File: src/rtl/ps_rr_multi_pkg.sv
// Shared defaults and helpers for the ps_rr_multi round-robin multi-grant selector.
// Rotations and encoding use a fixed MAX_BITS container so every instance size can share them.
package ps_rr_multi_pkg;

    localparam int DEF_NUM_BITS = 16;
    localparam int DEF_NUM_GNT  = 2;
    localparam int MAX_BITS     = 64;
    localparam int IDX_W        = 6;

    // Result bit i comes from v[(i+sh) mod n], so the result's bit 0 is v[sh].
    function automatic logic [MAX_BITS-1:0] rot_right(input logic [MAX_BITS-1:0] v,
                                                      input logic [IDX_W-1:0]    sh,
                                                      input int                  n);
        logic [MAX_BITS-1:0] r;
        logic [IDX_W-1:0]    idx;
        r   = {MAX_BITS{1'b0}};
        idx = {IDX_W{1'b0}};
        for (int i = 0; i < MAX_BITS; i++) begin
            idx  = IDX_W'((i + int'(sh)) % n);
            r[i] = (i < n) ? v[idx] : 1'b0;
        end
        return r;
    endfunction

    function automatic logic [MAX_BITS-1:0] rot_left(input logic [MAX_BITS-1:0] v,
                                                     input logic [IDX_W-1:0]    sh,
                                                     input int                  n);
        logic [MAX_BITS-1:0] r;
        logic [IDX_W-1:0]    idx;
        r   = {MAX_BITS{1'b0}};
        idx = {IDX_W{1'b0}};
        for (int i = 0; i < MAX_BITS; i++) begin
            idx  = IDX_W'((i - int'(sh) + n) % n);
            r[i] = (i < n) ? v[idx] : 1'b0;
        end
        return r;
    endfunction

    function automatic logic [IDX_W-1:0] onehot_to_idx(input logic [MAX_BITS-1:0] v);
        logic [IDX_W-1:0] idx;
        idx = {IDX_W{1'b0}};
        for (int i = 0; i < MAX_BITS; i++) begin
            idx = idx | (v[i] ? IDX_W'(i) : {IDX_W{1'b0}});
        end
        return idx;
    endfunction

endpackage

File: src/rtl/ps_rr_multi_if.sv
// Request/grant bundle between a requester array and the ps_rr_multi selector.
interface ps_rr_multi_if #(
    parameter int NUM_BITS = 16,
    parameter int NUM_GNT  = 2,
    parameter int PTR_W    = $clog2(NUM_BITS)
);
    localparam int CNT_W = $clog2(NUM_GNT + 1);

    logic                               en;
    logic                               stall;
    logic [NUM_BITS-1:0]                req;
    logic                               req_up;
    logic [NUM_GNT-1:0][NUM_BITS-1:0]   gnt;
    logic [NUM_GNT-1:0]                 gnt_vld;
    logic [CNT_W-1:0]                   gnt_cnt;
    logic [PTR_W-1:0]                   ptr;

    modport master (output en, stall, req, input req_up, gnt, gnt_vld, gnt_cnt, ptr);
    modport slave  (input en, stall, req, output req_up, gnt, gnt_vld, gnt_cnt, ptr);
endinterface

File: src/rtl/ps_rr_multi_rot_sel.sv
// Combinational multi-grant picker: rotate req so ptr sits at bit 0, peel off the
// lowest set bits one slot at a time, then rotate each pick back.
module ps_rr_multi_rot_sel
    import ps_rr_multi_pkg::*;
#(
    parameter int NUM_BITS = DEF_NUM_BITS,
    parameter int NUM_GNT  = DEF_NUM_GNT,
    parameter int PTR_W    = $clog2(NUM_BITS)
) (
    input  logic [NUM_BITS-1:0]              req,
    input  logic [PTR_W-1:0]                 ptr,
    output logic [NUM_GNT-1:0][NUM_BITS-1:0] gnt,
    output logic [NUM_GNT-1:0]               vld,
    output logic [PTR_W-1:0]                 last_idx
);

    logic [NUM_BITS-1:0]              rot_req_s;
    logic [NUM_BITS-1:0]              rem_s;
    logic [NUM_GNT-1:0][NUM_BITS-1:0] pick_s;
    logic [PTR_W-1:0]                 last_rot_s;

    // Align the search start with bit 0.
    always_comb begin
        rot_req_s = NUM_BITS'(rot_right(MAX_BITS'(req), IDX_W'(ptr), NUM_BITS));
    end

    // Cascaded lowest-set-bit pick; each slot masks out what earlier slots took.
    always_comb begin
        rem_s      = rot_req_s;
        pick_s     = '0;
        vld        = '0;
        last_rot_s = '0;
        for (int k = 0; k < NUM_GNT; k++) begin
            pick_s[k]  = rem_s & (~rem_s + NUM_BITS'(1));
            rem_s      = rem_s & ~pick_s[k];
            vld[k]     = |pick_s[k];
            last_rot_s = vld[k] ? PTR_W'(onehot_to_idx(MAX_BITS'(pick_s[k]))) : last_rot_s;
        end
    end

    // Undo the rotation for the grants and the last-granted position.
    always_comb begin
        gnt = '0;
        for (int k = 0; k < NUM_GNT; k++) begin
            gnt[k] = NUM_BITS'(rot_left(MAX_BITS'(pick_s[k]), IDX_W'(ptr), NUM_BITS));
        end
        last_idx = PTR_W'((int'(last_rot_s) + int'(ptr)) % NUM_BITS);
    end

endmodule

File: src/rtl/ps_rr_multi.sv
// Round-robin issue select granting up to NUM_GNT of NUM_BITS requests per cycle,
// with registered grants, stall freeze and a rotating priority pointer.
module ps_rr_multi
    import ps_rr_multi_pkg::*;
#(
    parameter int NUM_BITS = DEF_NUM_BITS,
    parameter int NUM_GNT  = DEF_NUM_GNT,
    parameter int PTR_W    = $clog2(NUM_BITS)
) (
    input  logic          clock,
    input  logic          reset,
    ps_rr_multi_if.slave  bus
);

    localparam int CNT_W = $clog2(NUM_GNT + 1);

    logic [NUM_GNT-1:0][NUM_BITS-1:0] sel_gnt_s;
    logic [NUM_GNT-1:0]               sel_vld_s;
    logic [PTR_W-1:0]                 sel_last_s;
    logic [CNT_W-1:0]                 sel_cnt_s;

    logic [NUM_GNT-1:0][NUM_BITS-1:0] gnt_s;
    logic [NUM_GNT-1:0]               vld_s;
    logic [CNT_W-1:0]                 cnt_s;
    logic [PTR_W-1:0]                 ptr_s;

    logic [NUM_GNT-1:0][NUM_BITS-1:0] gnt_r;
    logic [NUM_GNT-1:0]               vld_r;
    logic [CNT_W-1:0]                 cnt_r;
    logic [PTR_W-1:0]                 ptr_r;

    ps_rr_multi_rot_sel #(
        .NUM_BITS (NUM_BITS),
        .NUM_GNT  (NUM_GNT),
        .PTR_W    (PTR_W)
    ) u_rot_sel (
        .req      (bus.req),
        .ptr      (ptr_r),
        .gnt      (sel_gnt_s),
        .vld      (sel_vld_s),
        .last_idx (sel_last_s)
    );

    // Number of filled slots in the fresh selection.
    always_comb begin
        sel_cnt_s = '0;
        for (int k = 0; k < NUM_GNT; k++) begin
            sel_cnt_s = sel_cnt_s + CNT_W'(sel_vld_s[k]);
        end
    end

    // Stall freezes everything; idle or disabled clears grants but keeps the pointer.
    always_comb begin
        gnt_s = gnt_r;
        vld_s = vld_r;
        cnt_s = cnt_r;
        ptr_s = ptr_r;
        if (bus.stall) begin
            gnt_s = gnt_r;
            ptr_s = ptr_r;
        end else if (!bus.en || (bus.req == '0)) begin
            gnt_s = '0;
            vld_s = '0;
            cnt_s = '0;
        end else begin
            gnt_s = sel_gnt_s;
            vld_s = sel_vld_s;
            cnt_s = sel_cnt_s;
            ptr_s = PTR_W'((int'(sel_last_s) + 1) % NUM_BITS);
        end
    end

    // Grant and pointer registers.
    always_ff @(posedge clock or negedge reset) begin
        if (!reset) begin
            gnt_r <= '0;
            vld_r <= '0;
            cnt_r <= '0;
            ptr_r <= '0;
        end else begin
            gnt_r <= gnt_s;
            vld_r <= vld_s;
            cnt_r <= cnt_s;
            ptr_r <= ptr_s;
        end
    end

    assign bus.req_up  = bus.en & (|bus.req);
    assign bus.gnt     = gnt_r;
    assign bus.gnt_vld = vld_r;
    assign bus.gnt_cnt = cnt_r;
    assign bus.ptr     = ptr_r;

endmodule

File: src/flat_wrapper.sv
// flat-port wrapper written by rule: the top's interface ports become plain ports
module ps_rr_multi_flat import ps_rr_multi_pkg::*;
#(
    parameter int NUM_BITS = DEF_NUM_BITS,
    parameter int NUM_GNT  = DEF_NUM_GNT,
    parameter int PTR_W    = $clog2(NUM_BITS)
)
  (clock, reset, bus_en, bus_stall, bus_req, bus_req_up, bus_gnt, bus_gnt_vld, bus_gnt_cnt, bus_ptr);
  ps_rr_multi_if #(.NUM_BITS(NUM_BITS), .NUM_GNT(NUM_GNT), .PTR_W(PTR_W)) bus_i ();
  input  logic clock;
  input  logic reset;
  input wire logic [$bits(bus_i.en)-1:0] bus_en;
  input wire logic [$bits(bus_i.stall)-1:0] bus_stall;
  input wire logic [$bits(bus_i.req)-1:0] bus_req;
  output wire logic [$bits(bus_i.req_up)-1:0] bus_req_up;
  output wire logic [$bits(bus_i.gnt)-1:0] bus_gnt;
  output wire logic [$bits(bus_i.gnt_vld)-1:0] bus_gnt_vld;
  output wire logic [$bits(bus_i.gnt_cnt)-1:0] bus_gnt_cnt;
  output wire logic [$bits(bus_i.ptr)-1:0] bus_ptr;
  assign bus_i.en = bus_en;
  assign bus_i.stall = bus_stall;
  assign bus_i.req = bus_req;
  assign bus_req_up = bus_i.req_up;
  assign bus_gnt = bus_i.gnt;
  assign bus_gnt_vld = bus_i.gnt_vld;
  assign bus_gnt_cnt = bus_i.gnt_cnt;
  assign bus_ptr = bus_i.ptr;
  ps_rr_multi #(.NUM_BITS(NUM_BITS), .NUM_GNT(NUM_GNT), .PTR_W(PTR_W)) u_core (.clock(clock), .reset(reset), .bus(bus_i));
endmodule
File: config.mk
export PLATFORM = ihp-sg13g2
export DESIGN_NAME = ps_rr_multi_flat
export DESIGN_NICKNAME = d
export VERILOG_FILES = /design/src/rtl/ps_rr_multi_pkg.sv /design/src/rtl/ps_rr_multi_if.sv /design/src/rtl/ps_rr_multi_rot_sel.sv /design/src/rtl/ps_rr_multi.sv /design/src/flat_wrapper.sv
export SDC_FILE = /design/constraint.sdc
export NUM_CORES = 1
export LEC_CHECK = 0
export ABC_AREA = 1
export BUFFER_PORTS_ARGS = -buffer_cell sg13g2_buf_1
export CAP_MARGIN = 10
export CELL_PAD_IN_SITES_DETAIL_PLACEMENT = 1
export CELL_PAD_IN_SITES_GLOBAL_PLACEMENT = 1
export CORE_AREA = 20 20 161 164
export CTS_BUF_LIST = sg13g2_buf_4 sg13g2_buf_8
export DETAILED_ROUTE_END_ITERATION = 8
export DIE_AREA = 0 0 181 184
export PLACE_DENSITY = 0.79
export SYNTH_ARGS = -nofsm -noshare
export SYNTH_HDL_FRONTEND = slang
export SYNTH_HIERARCHICAL = 1
export SYNTH_SLANG_ARGS = --single-unit
export TNS_END_PERCENT = 50
File: constraint.sdc
create_clock -name clock -period 3.6 [get_ports clock]
set_clock_uncertainty 0.15 [all_clocks]
set_input_delay 0.54 -clock clock [delete_from_list [all_inputs] [get_ports clock]]
set_output_delay 0.54 -clock clock [all_outputs]
set_load 0.02 [all_outputs]
==> Yosys cells after proc, flatten, opt, wreduce, memory -nomap -nowiden <==
Index checks and enable logic that the tools add are counted.
{ "classes": {"addsub": 52, "magnitude_cmp": 32, "mux": 131, "bitwise_logic": 68, "n_reduce_logical": 38} }
{ "op_table": {"columns": ["operator", "n"], "rows": [
  ["$bmux 1 s5", 47],
  ["$lt 6x7->1 const B", 31],
  ["$reduce_or 4->1", 31],
  ["$add 5x6->7 const B", 16],
  ["$mux 4", 18],
  ["$or 4x4->4", 14],
  ["$mux 1", 50],
  ["$and 16x16->16", 3],
  ["$not 16->16", 3],
  ["$reduce_or 16->1", 3],
  ["$sub 4x4->5 const A", 8],
  ["$add 16x1->16 const B", 2],
  ["$add 4x4->4 const A", 8],
  ["$mux 32", 1],
  ["$mux 3", 8],
  ["$sub 3x4->5 const A", 4],
  ["$or 3x3->3", 6],
  ["$and 1x1->1", 17],
  ["$add 3x4->4 const A", 4],
  ["$logic_not 16->1", 1],
  ["$and 1x1->1 const A", 15],
  ["$mux 2", 6],
  ["$sub 1x4->5 const A", 2],
  ["$sub 2x4->5 const A", 2],
  ["other kinds (15)", 21]
]} }
{ "totals": {"reg_bits": 40, "inputBits": 20, "output_inout_bits": 41, "word_cells": 326} }

==> Logic depth before layout (Yosys ltp) <==
{ "logic_depth": {"depth_word": 31, "mapped_depth": 36} }

==> Cells and area by module <==
The synthesis kept the hierarchy.
{ "modules_own_cells": {"columns": ["module", "instances", "cells_per_inst", "area_per_inst_um2", "seq_area_each_um2"], "rows": [
  ["ps_rr_multi_rot_sel", 1, 633, 5381.5, 0.0],
  ["ps_rr_multi", 1, 204, 3363.9, 1959.6]
]} }

==> Worst setup path before layout <==
No wires, ideal clock.
{ "synth_path": {"path_type": "reg-to-reg", "startpoint": "reg u_core.ptr_r[1] (netlist: u_core/bus.ptr[1])", "endpoint": "reg u_core.ptr_r[3] (netlist: u_core/bus.ptr[3])", "arrival_ps": 2993, "required_time_ps": 3331, "path_slack_ps": 338, "stages_incl_launch_ff": 28, "path_cell_list": "dfrbpq_1 -> buf_8 -> xor2_1 -> buf_2 -> o21ai_1 -> nand2_1 -> o21ai_1 -> nand2_1 -> nand2_2 -> nor3_2 -> nand4_1 -> nor3_2 -> nand3_1 -> nor2_2 -> nand2b_2 -> nor2_2 -> nor2_1 -> nand2_2 -> nand3_1 -> nor2b_2 -> nand3_1 -> nand3_1 -> nor2b_1 -> xor2_1 -> nand3_1 -> xnor2_1 -> nand4_1 -> nand2_1"} }
{ "synth_via": {"elab_chain_cells": 31, "elab_cells_between_ends": 149, "cone_classes": "add/sub (19); mux (64); bitwise (49); reduce/logical (17)"} }
{ "synth_lines": {"columns": ["item", "line", "rtl"], "rows": [
  ["from (decl)", "ps_rr_multi.sv:30", "logic [PTR_W-1:0] ptr_r;"],
  ["from (signal assigned)", "ps_rr_multi.sv:84", "ptr_r <= ptr_s;"],
  ["$add 1x4->4 / $add 2x4->4 (equally long branches)", "ps_rr_multi_pkg.sv:19", "idx = IDX_W'((i + int'(sh)) % n);"],
  ["$reduce_or 4->1 (no source line)", null, null],
  ["$and 1x1->1 (no source line)", null, null],
  ["$bmux 1 s5", "ps_rr_multi_pkg.sv:20", "r[i] = (i < n) ? v[idx] : 1'b0;"],
  ["$mux 1 (implied by the code)", "ps_rr_multi_pkg.sv:20", null],
  ["$not 16->16", "ps_rr_multi_rot_sel.sv:34", "pick_s[k] = rem_s & (~rem_s + NUM_BITS'(1));"],
  ["$add 16x1->16", "ps_rr_multi_rot_sel.sv:34", null],
  ["$and 16x16->16", "ps_rr_multi_rot_sel.sv:34", null],
  ["[8 not listed]", null, null],
  ["$or 2x3->3", "ps_rr_multi_pkg.sv:43", "idx = idx | (v[i] ? IDX_W'(i) : {IDX_W{1'b0}});"],
  ["$or 3x3->3 (3 in a row)", "ps_rr_multi_pkg.sv:43", null],
  ["$or 3x4->4", "ps_rr_multi_pkg.sv:43", null],
  ["$or 4x4->4 (7 in a row)", "ps_rr_multi_pkg.sv:43", null],
  ["$mux 4", "ps_rr_multi_rot_sel.sv:37", "last_rot_s = vld[k] ? PTR_W'(onehot_to_idx(MAX_BITS'(pick_s[k]))) : last_rot_s;"],
  ["$add 4x4->4 (*)", "ps_rr_multi_rot_sel.sv:47", "last_idx = PTR_W'((int'(last_rot_s) + int'(ptr)) % NUM_BITS);"],
  ["net u_core.sel_last_s[1]", "ps_rr_multi.sv:19", "logic [PTR_W-1:0] sel_last_s;"],
  ["$add 4x1->4 (*)", "ps_rr_multi.sv:69", "ptr_s = PTR_W'((int'(sel_last_s) + 1) % NUM_BITS);"]
]} }
Mark *: on every way through the listed nets, which the timed path passes. The rest lies on a longest branch. The select of a mux whose other input is x is not followed.
A chain may end at the register's enable or synchronous reset.

==> Worst setup path after layout <==
{ "layout_path": {"startpoint": "in bus_req[7]", "endpoint": "reg u_core.ptr_r[2] (netlist: u_core/bus.ptr[2])"} }
{ "layout_via": {"elab_chain_cells": 28, "elab_cells_between_ends": 106, "cone_classes": "add/sub (4); mux (62); bitwise (35); reduce/logical (5)"} }
{ "layout_lines": {"columns": ["item", "line", "rtl"], "rows": [
  ["from (decl)", "flat_wrapper.sv:14", "input wire logic [$bits(bus_i.req)-1:0] bus_req;"],
  ["$bmux 1 s5 / $bmux 1 s4 (equally long branches)", "ps_rr_multi_pkg.sv:20", null],
  ["$mux 1 (implied by the code)", "ps_rr_multi_pkg.sv:20", null],
  ["$not 16->16", "ps_rr_multi_rot_sel.sv:34", null],
  ["$add 16x1->16", "ps_rr_multi_rot_sel.sv:34", null],
  ["$and 16x16->16", "ps_rr_multi_rot_sel.sv:34", null],
  ["$not 16->16", "ps_rr_multi_rot_sel.sv:35", "rem_s = rem_s & ~pick_s[k];"],
  ["$and 16x16->16", "ps_rr_multi_rot_sel.sv:35", null],
  ["$not 16->16", "ps_rr_multi_rot_sel.sv:34", null],
  ["[5 not listed]", null, null],
  ["$or 2x3->3", "ps_rr_multi_pkg.sv:43", null],
  ["$or 3x3->3 (3 in a row)", "ps_rr_multi_pkg.sv:43", null],
  ["$or 3x4->4", "ps_rr_multi_pkg.sv:43", null],
  ["$or 4x4->4 (7 in a row)", "ps_rr_multi_pkg.sv:43", null],
  ["$mux 4 (*)", "ps_rr_multi_rot_sel.sv:37", null],
  ["$add 4x4->4 (*)", "ps_rr_multi_rot_sel.sv:47", null],
  ["net u_core.sel_last_s[1]", "ps_rr_multi.sv:19", null],
  ["$add 4x1->4 (*)", "ps_rr_multi.sv:69", null]
]} }
Marks and branches as above.

==> impl_metrics.ini <==
[detailed_routing]
routed_wl_um = 28700
drc = 0
drt_pass1_iterations = 4
wl_metal3_um = 11300
wl_metal4_um = 2310
drt_iter0_drc = 469
avgViaCountPerCell = 6.50
metal2_length_um = 15000
vias = 6654
ant_nets = 0
wire_per_inst_um = 28.0

[hold_path]
whs_endpoint = u_core/bus.gnt[28]
hp-start = u_core/bus.gnt[28]
min_path_type = flop to flop
whs_path_depth = 2

[clock_network]
htreeDepth = 3
clock-sinks = 40
clkTransAtPathRegs_ns = 0.03
cts-root-buf = buf_8
clk_latency_ns = 0.17
clockBufferDepth = 2
cts_buffers = 9
cts_tree = built

[critical_path]
reg2reg_slack_ns = -0.11
worst-setup-path-type = primary input to flop
r2r-end = u_core/bus.ptr[2]
critPathMostFrequentCell = nand3_1
cp-end-kind = flop
critPathLaunchType = primary input
cp.required_ns = 3.50
ff2ff_path_depth = 33
arrival_ns = 3.63
crit_path_max_incr_delay_ns = 0.18
r2r_start = u_core/bus.ptr[0]
path_max_fanout = 4
crit_slowest_cell = xor2_1

[yosys]
yosys-top-cells-count = nand2_1, nor2_1, a21oi_1
ys_seq_area_frac = 0.224
synth_top_area_frac = 0.224
yosysWarnings = 5
synth_area_leader_cell = dfrbpq_1
syn_area_per_cell_um2 = 10.4
synth_area_leaders = dfrbpq_1, nand2_1, a21oi_1
synth_flop_cell = dfrbpq_1
syn_inst = 837
synth_most_common_cell = nand2_1
ys_ff_latch = 40
synthesis.nets = 857
netlist_area_mm2 = 0.00875
synth.distinct_cells = 30

[finish]
finish.utilization = 0.537
fillCellCount = 1633
stdcell_area_mm2 = 0.0106
area_growth_pct = 20.7
layout-drive-gt1-share = 0.110
num_antenna_cells = 0
nets = 1046

[placed_design]
gp_congestion = 0.563
io_buffers = 60
place_area_mm2 = 0.00951
hpwl_um = 21900

[global_routing]
grt_pass1_wl_um = 41200
grt_pass1_vias = 6150
grt_max_degree = 9
antenna_found_initial = 0
grt_use_total = 0.106
gr-total-overflow = 0

[floorplan]
die_w_um = 181
dieArea_mm2 = 0.0333
start_util = 0.445
rows = 37
pin_count = 61
die_h_um = 184
core-area_mm2 = 0.0197
nWellTaps = 0

[timing]
layout_setup_ws_ns = -0.128
fin_crit_ns = 3.73
final_max_slew_viol_count = 0
timing.fmax_mhz = 268
final_hold_viol_count = 0
drv_fanout = 0
fin_crit_sh = 1.04
tightest_slew_ns = 0.330
setup_viol = 3
rsz0062_at_grt = yes
relSlewSlack = 0.869

[status]
status = finished, violations left
violations = negative setup slack

[job]
maxCapViolations = 0
[critical path, delay by kind of cell]
kind            cells  cell delay [ns]
buf+inv             4             0.47
simple gates       24             2.40
xor+xnor            1             0.18
compound gates      1             0.06
[routing by layer]
metal   up-vias  share of wire  GRT usage
Metal1     3168              -          -
Metal5        -         0.0030          0
Metal3      368           0.39      0.151
Metal2     3108           0.52      0.287
Metal4       10          0.081    0.00604
[worst max path at each step]
| stage | startpoint | end | slack [ns] | cells after the start |
|---|---|---|---|---|
| 2_1_floorplan | u_core/bus.ptr[1] | u_core/bus.ptr[3] | 0.34 | 27 |
| 3_3_place_gp | bus_req[4] | u_core/bus.ptr[3] | 0.02 | 28 |
| 3_5_place_dp | bus_req[0] | u_core/bus.ptr[3] | -0.28 | 28 |
| 4_1_cts | u_core/bus.ptr[1] | u_core/bus.ptr[3] | 0.0009 | 36 |
| 5_1_grt | u_core/bus.ptr[0] | u_core/bus.ptr[2] | -0.38 | 33 |
| 6_report | bus_req[7] | u_core/bus.ptr[2] | -0.13 | 30 |
[layout make-up]
cell class,count,area [µm²],area share
Clock buffer,9,212,0.0201
Inverter,72,419,0.0397
Multi-Input combinational cell,678,6110,0.579
Sequential cell,40,1970,0.186
Timing Repair Buffer,225,1850,0.175
[kinds of logic (layout without fill, tap and decap cells)]
family	count (synthesis)	count (layout)	share of synthesized area
flops	40	40	0.224
compound gates	154	154	0.162
buf+inv	119	306	0.0988
mux	12	12	0.0249
xor+xnor	16	16	0.0266
simple gates	496	496	0.464
[flip-flops by register name, summed over array words and instances, names as in the netlist]
signal	flops
u_core/bus.gnt	32
u_core/bus.ptr	4
u_core/bus.gnt_cnt	2
u_core/bus.gnt_vld	2
[cell usage in the layout (no fill, tap or decap), drive strengths merged]
cell / n
a21o: 2
a21oi: 87
and2: 12
and3: 1
buf: 234
dfrbpq: 40
inv: 72
mux2: 12
nand2: 231
nand2b: 12
nand3: 63
nand3b: 1
nand4: 42
nor2: 108
nor2b: 14
nor3: 7
nor4: 5
o21ai: 65
xnor2: 10
xor2: 6
[repair_timing]
item                                    4_1_cts  5_1_grt
endpoints found under the setup margin        3       37
setup buffers                                30       38
pin swaps                                    18       53
hold buffers                                  0        0
gates resized for setup                      17       63
[per-stage QoR]
| stage | worst slack, ns | instances | setup TNS, ns | hold slack [ns] |
|---|---|---|---|---|
| after floorplan | 0.338 | 837 | 0 | 0.182 |
| after global placement | 0.0234 | 952 | 0 | 0.130 |
| after detailed placement | -0.281 | 952 | -0.934 | 0.132 |
| after CTS | 0.000907 | 991 | 0 | 0.141 |
| after global routing | -0.379 | 1024 | -3.37 | 0.154 |
| final | -0.128 | 1024 | -0.365 | 0.140 |
Power is not shown: default switching activity piles up to over one toggle a cycle in this logic, so the estimate is an artifact.
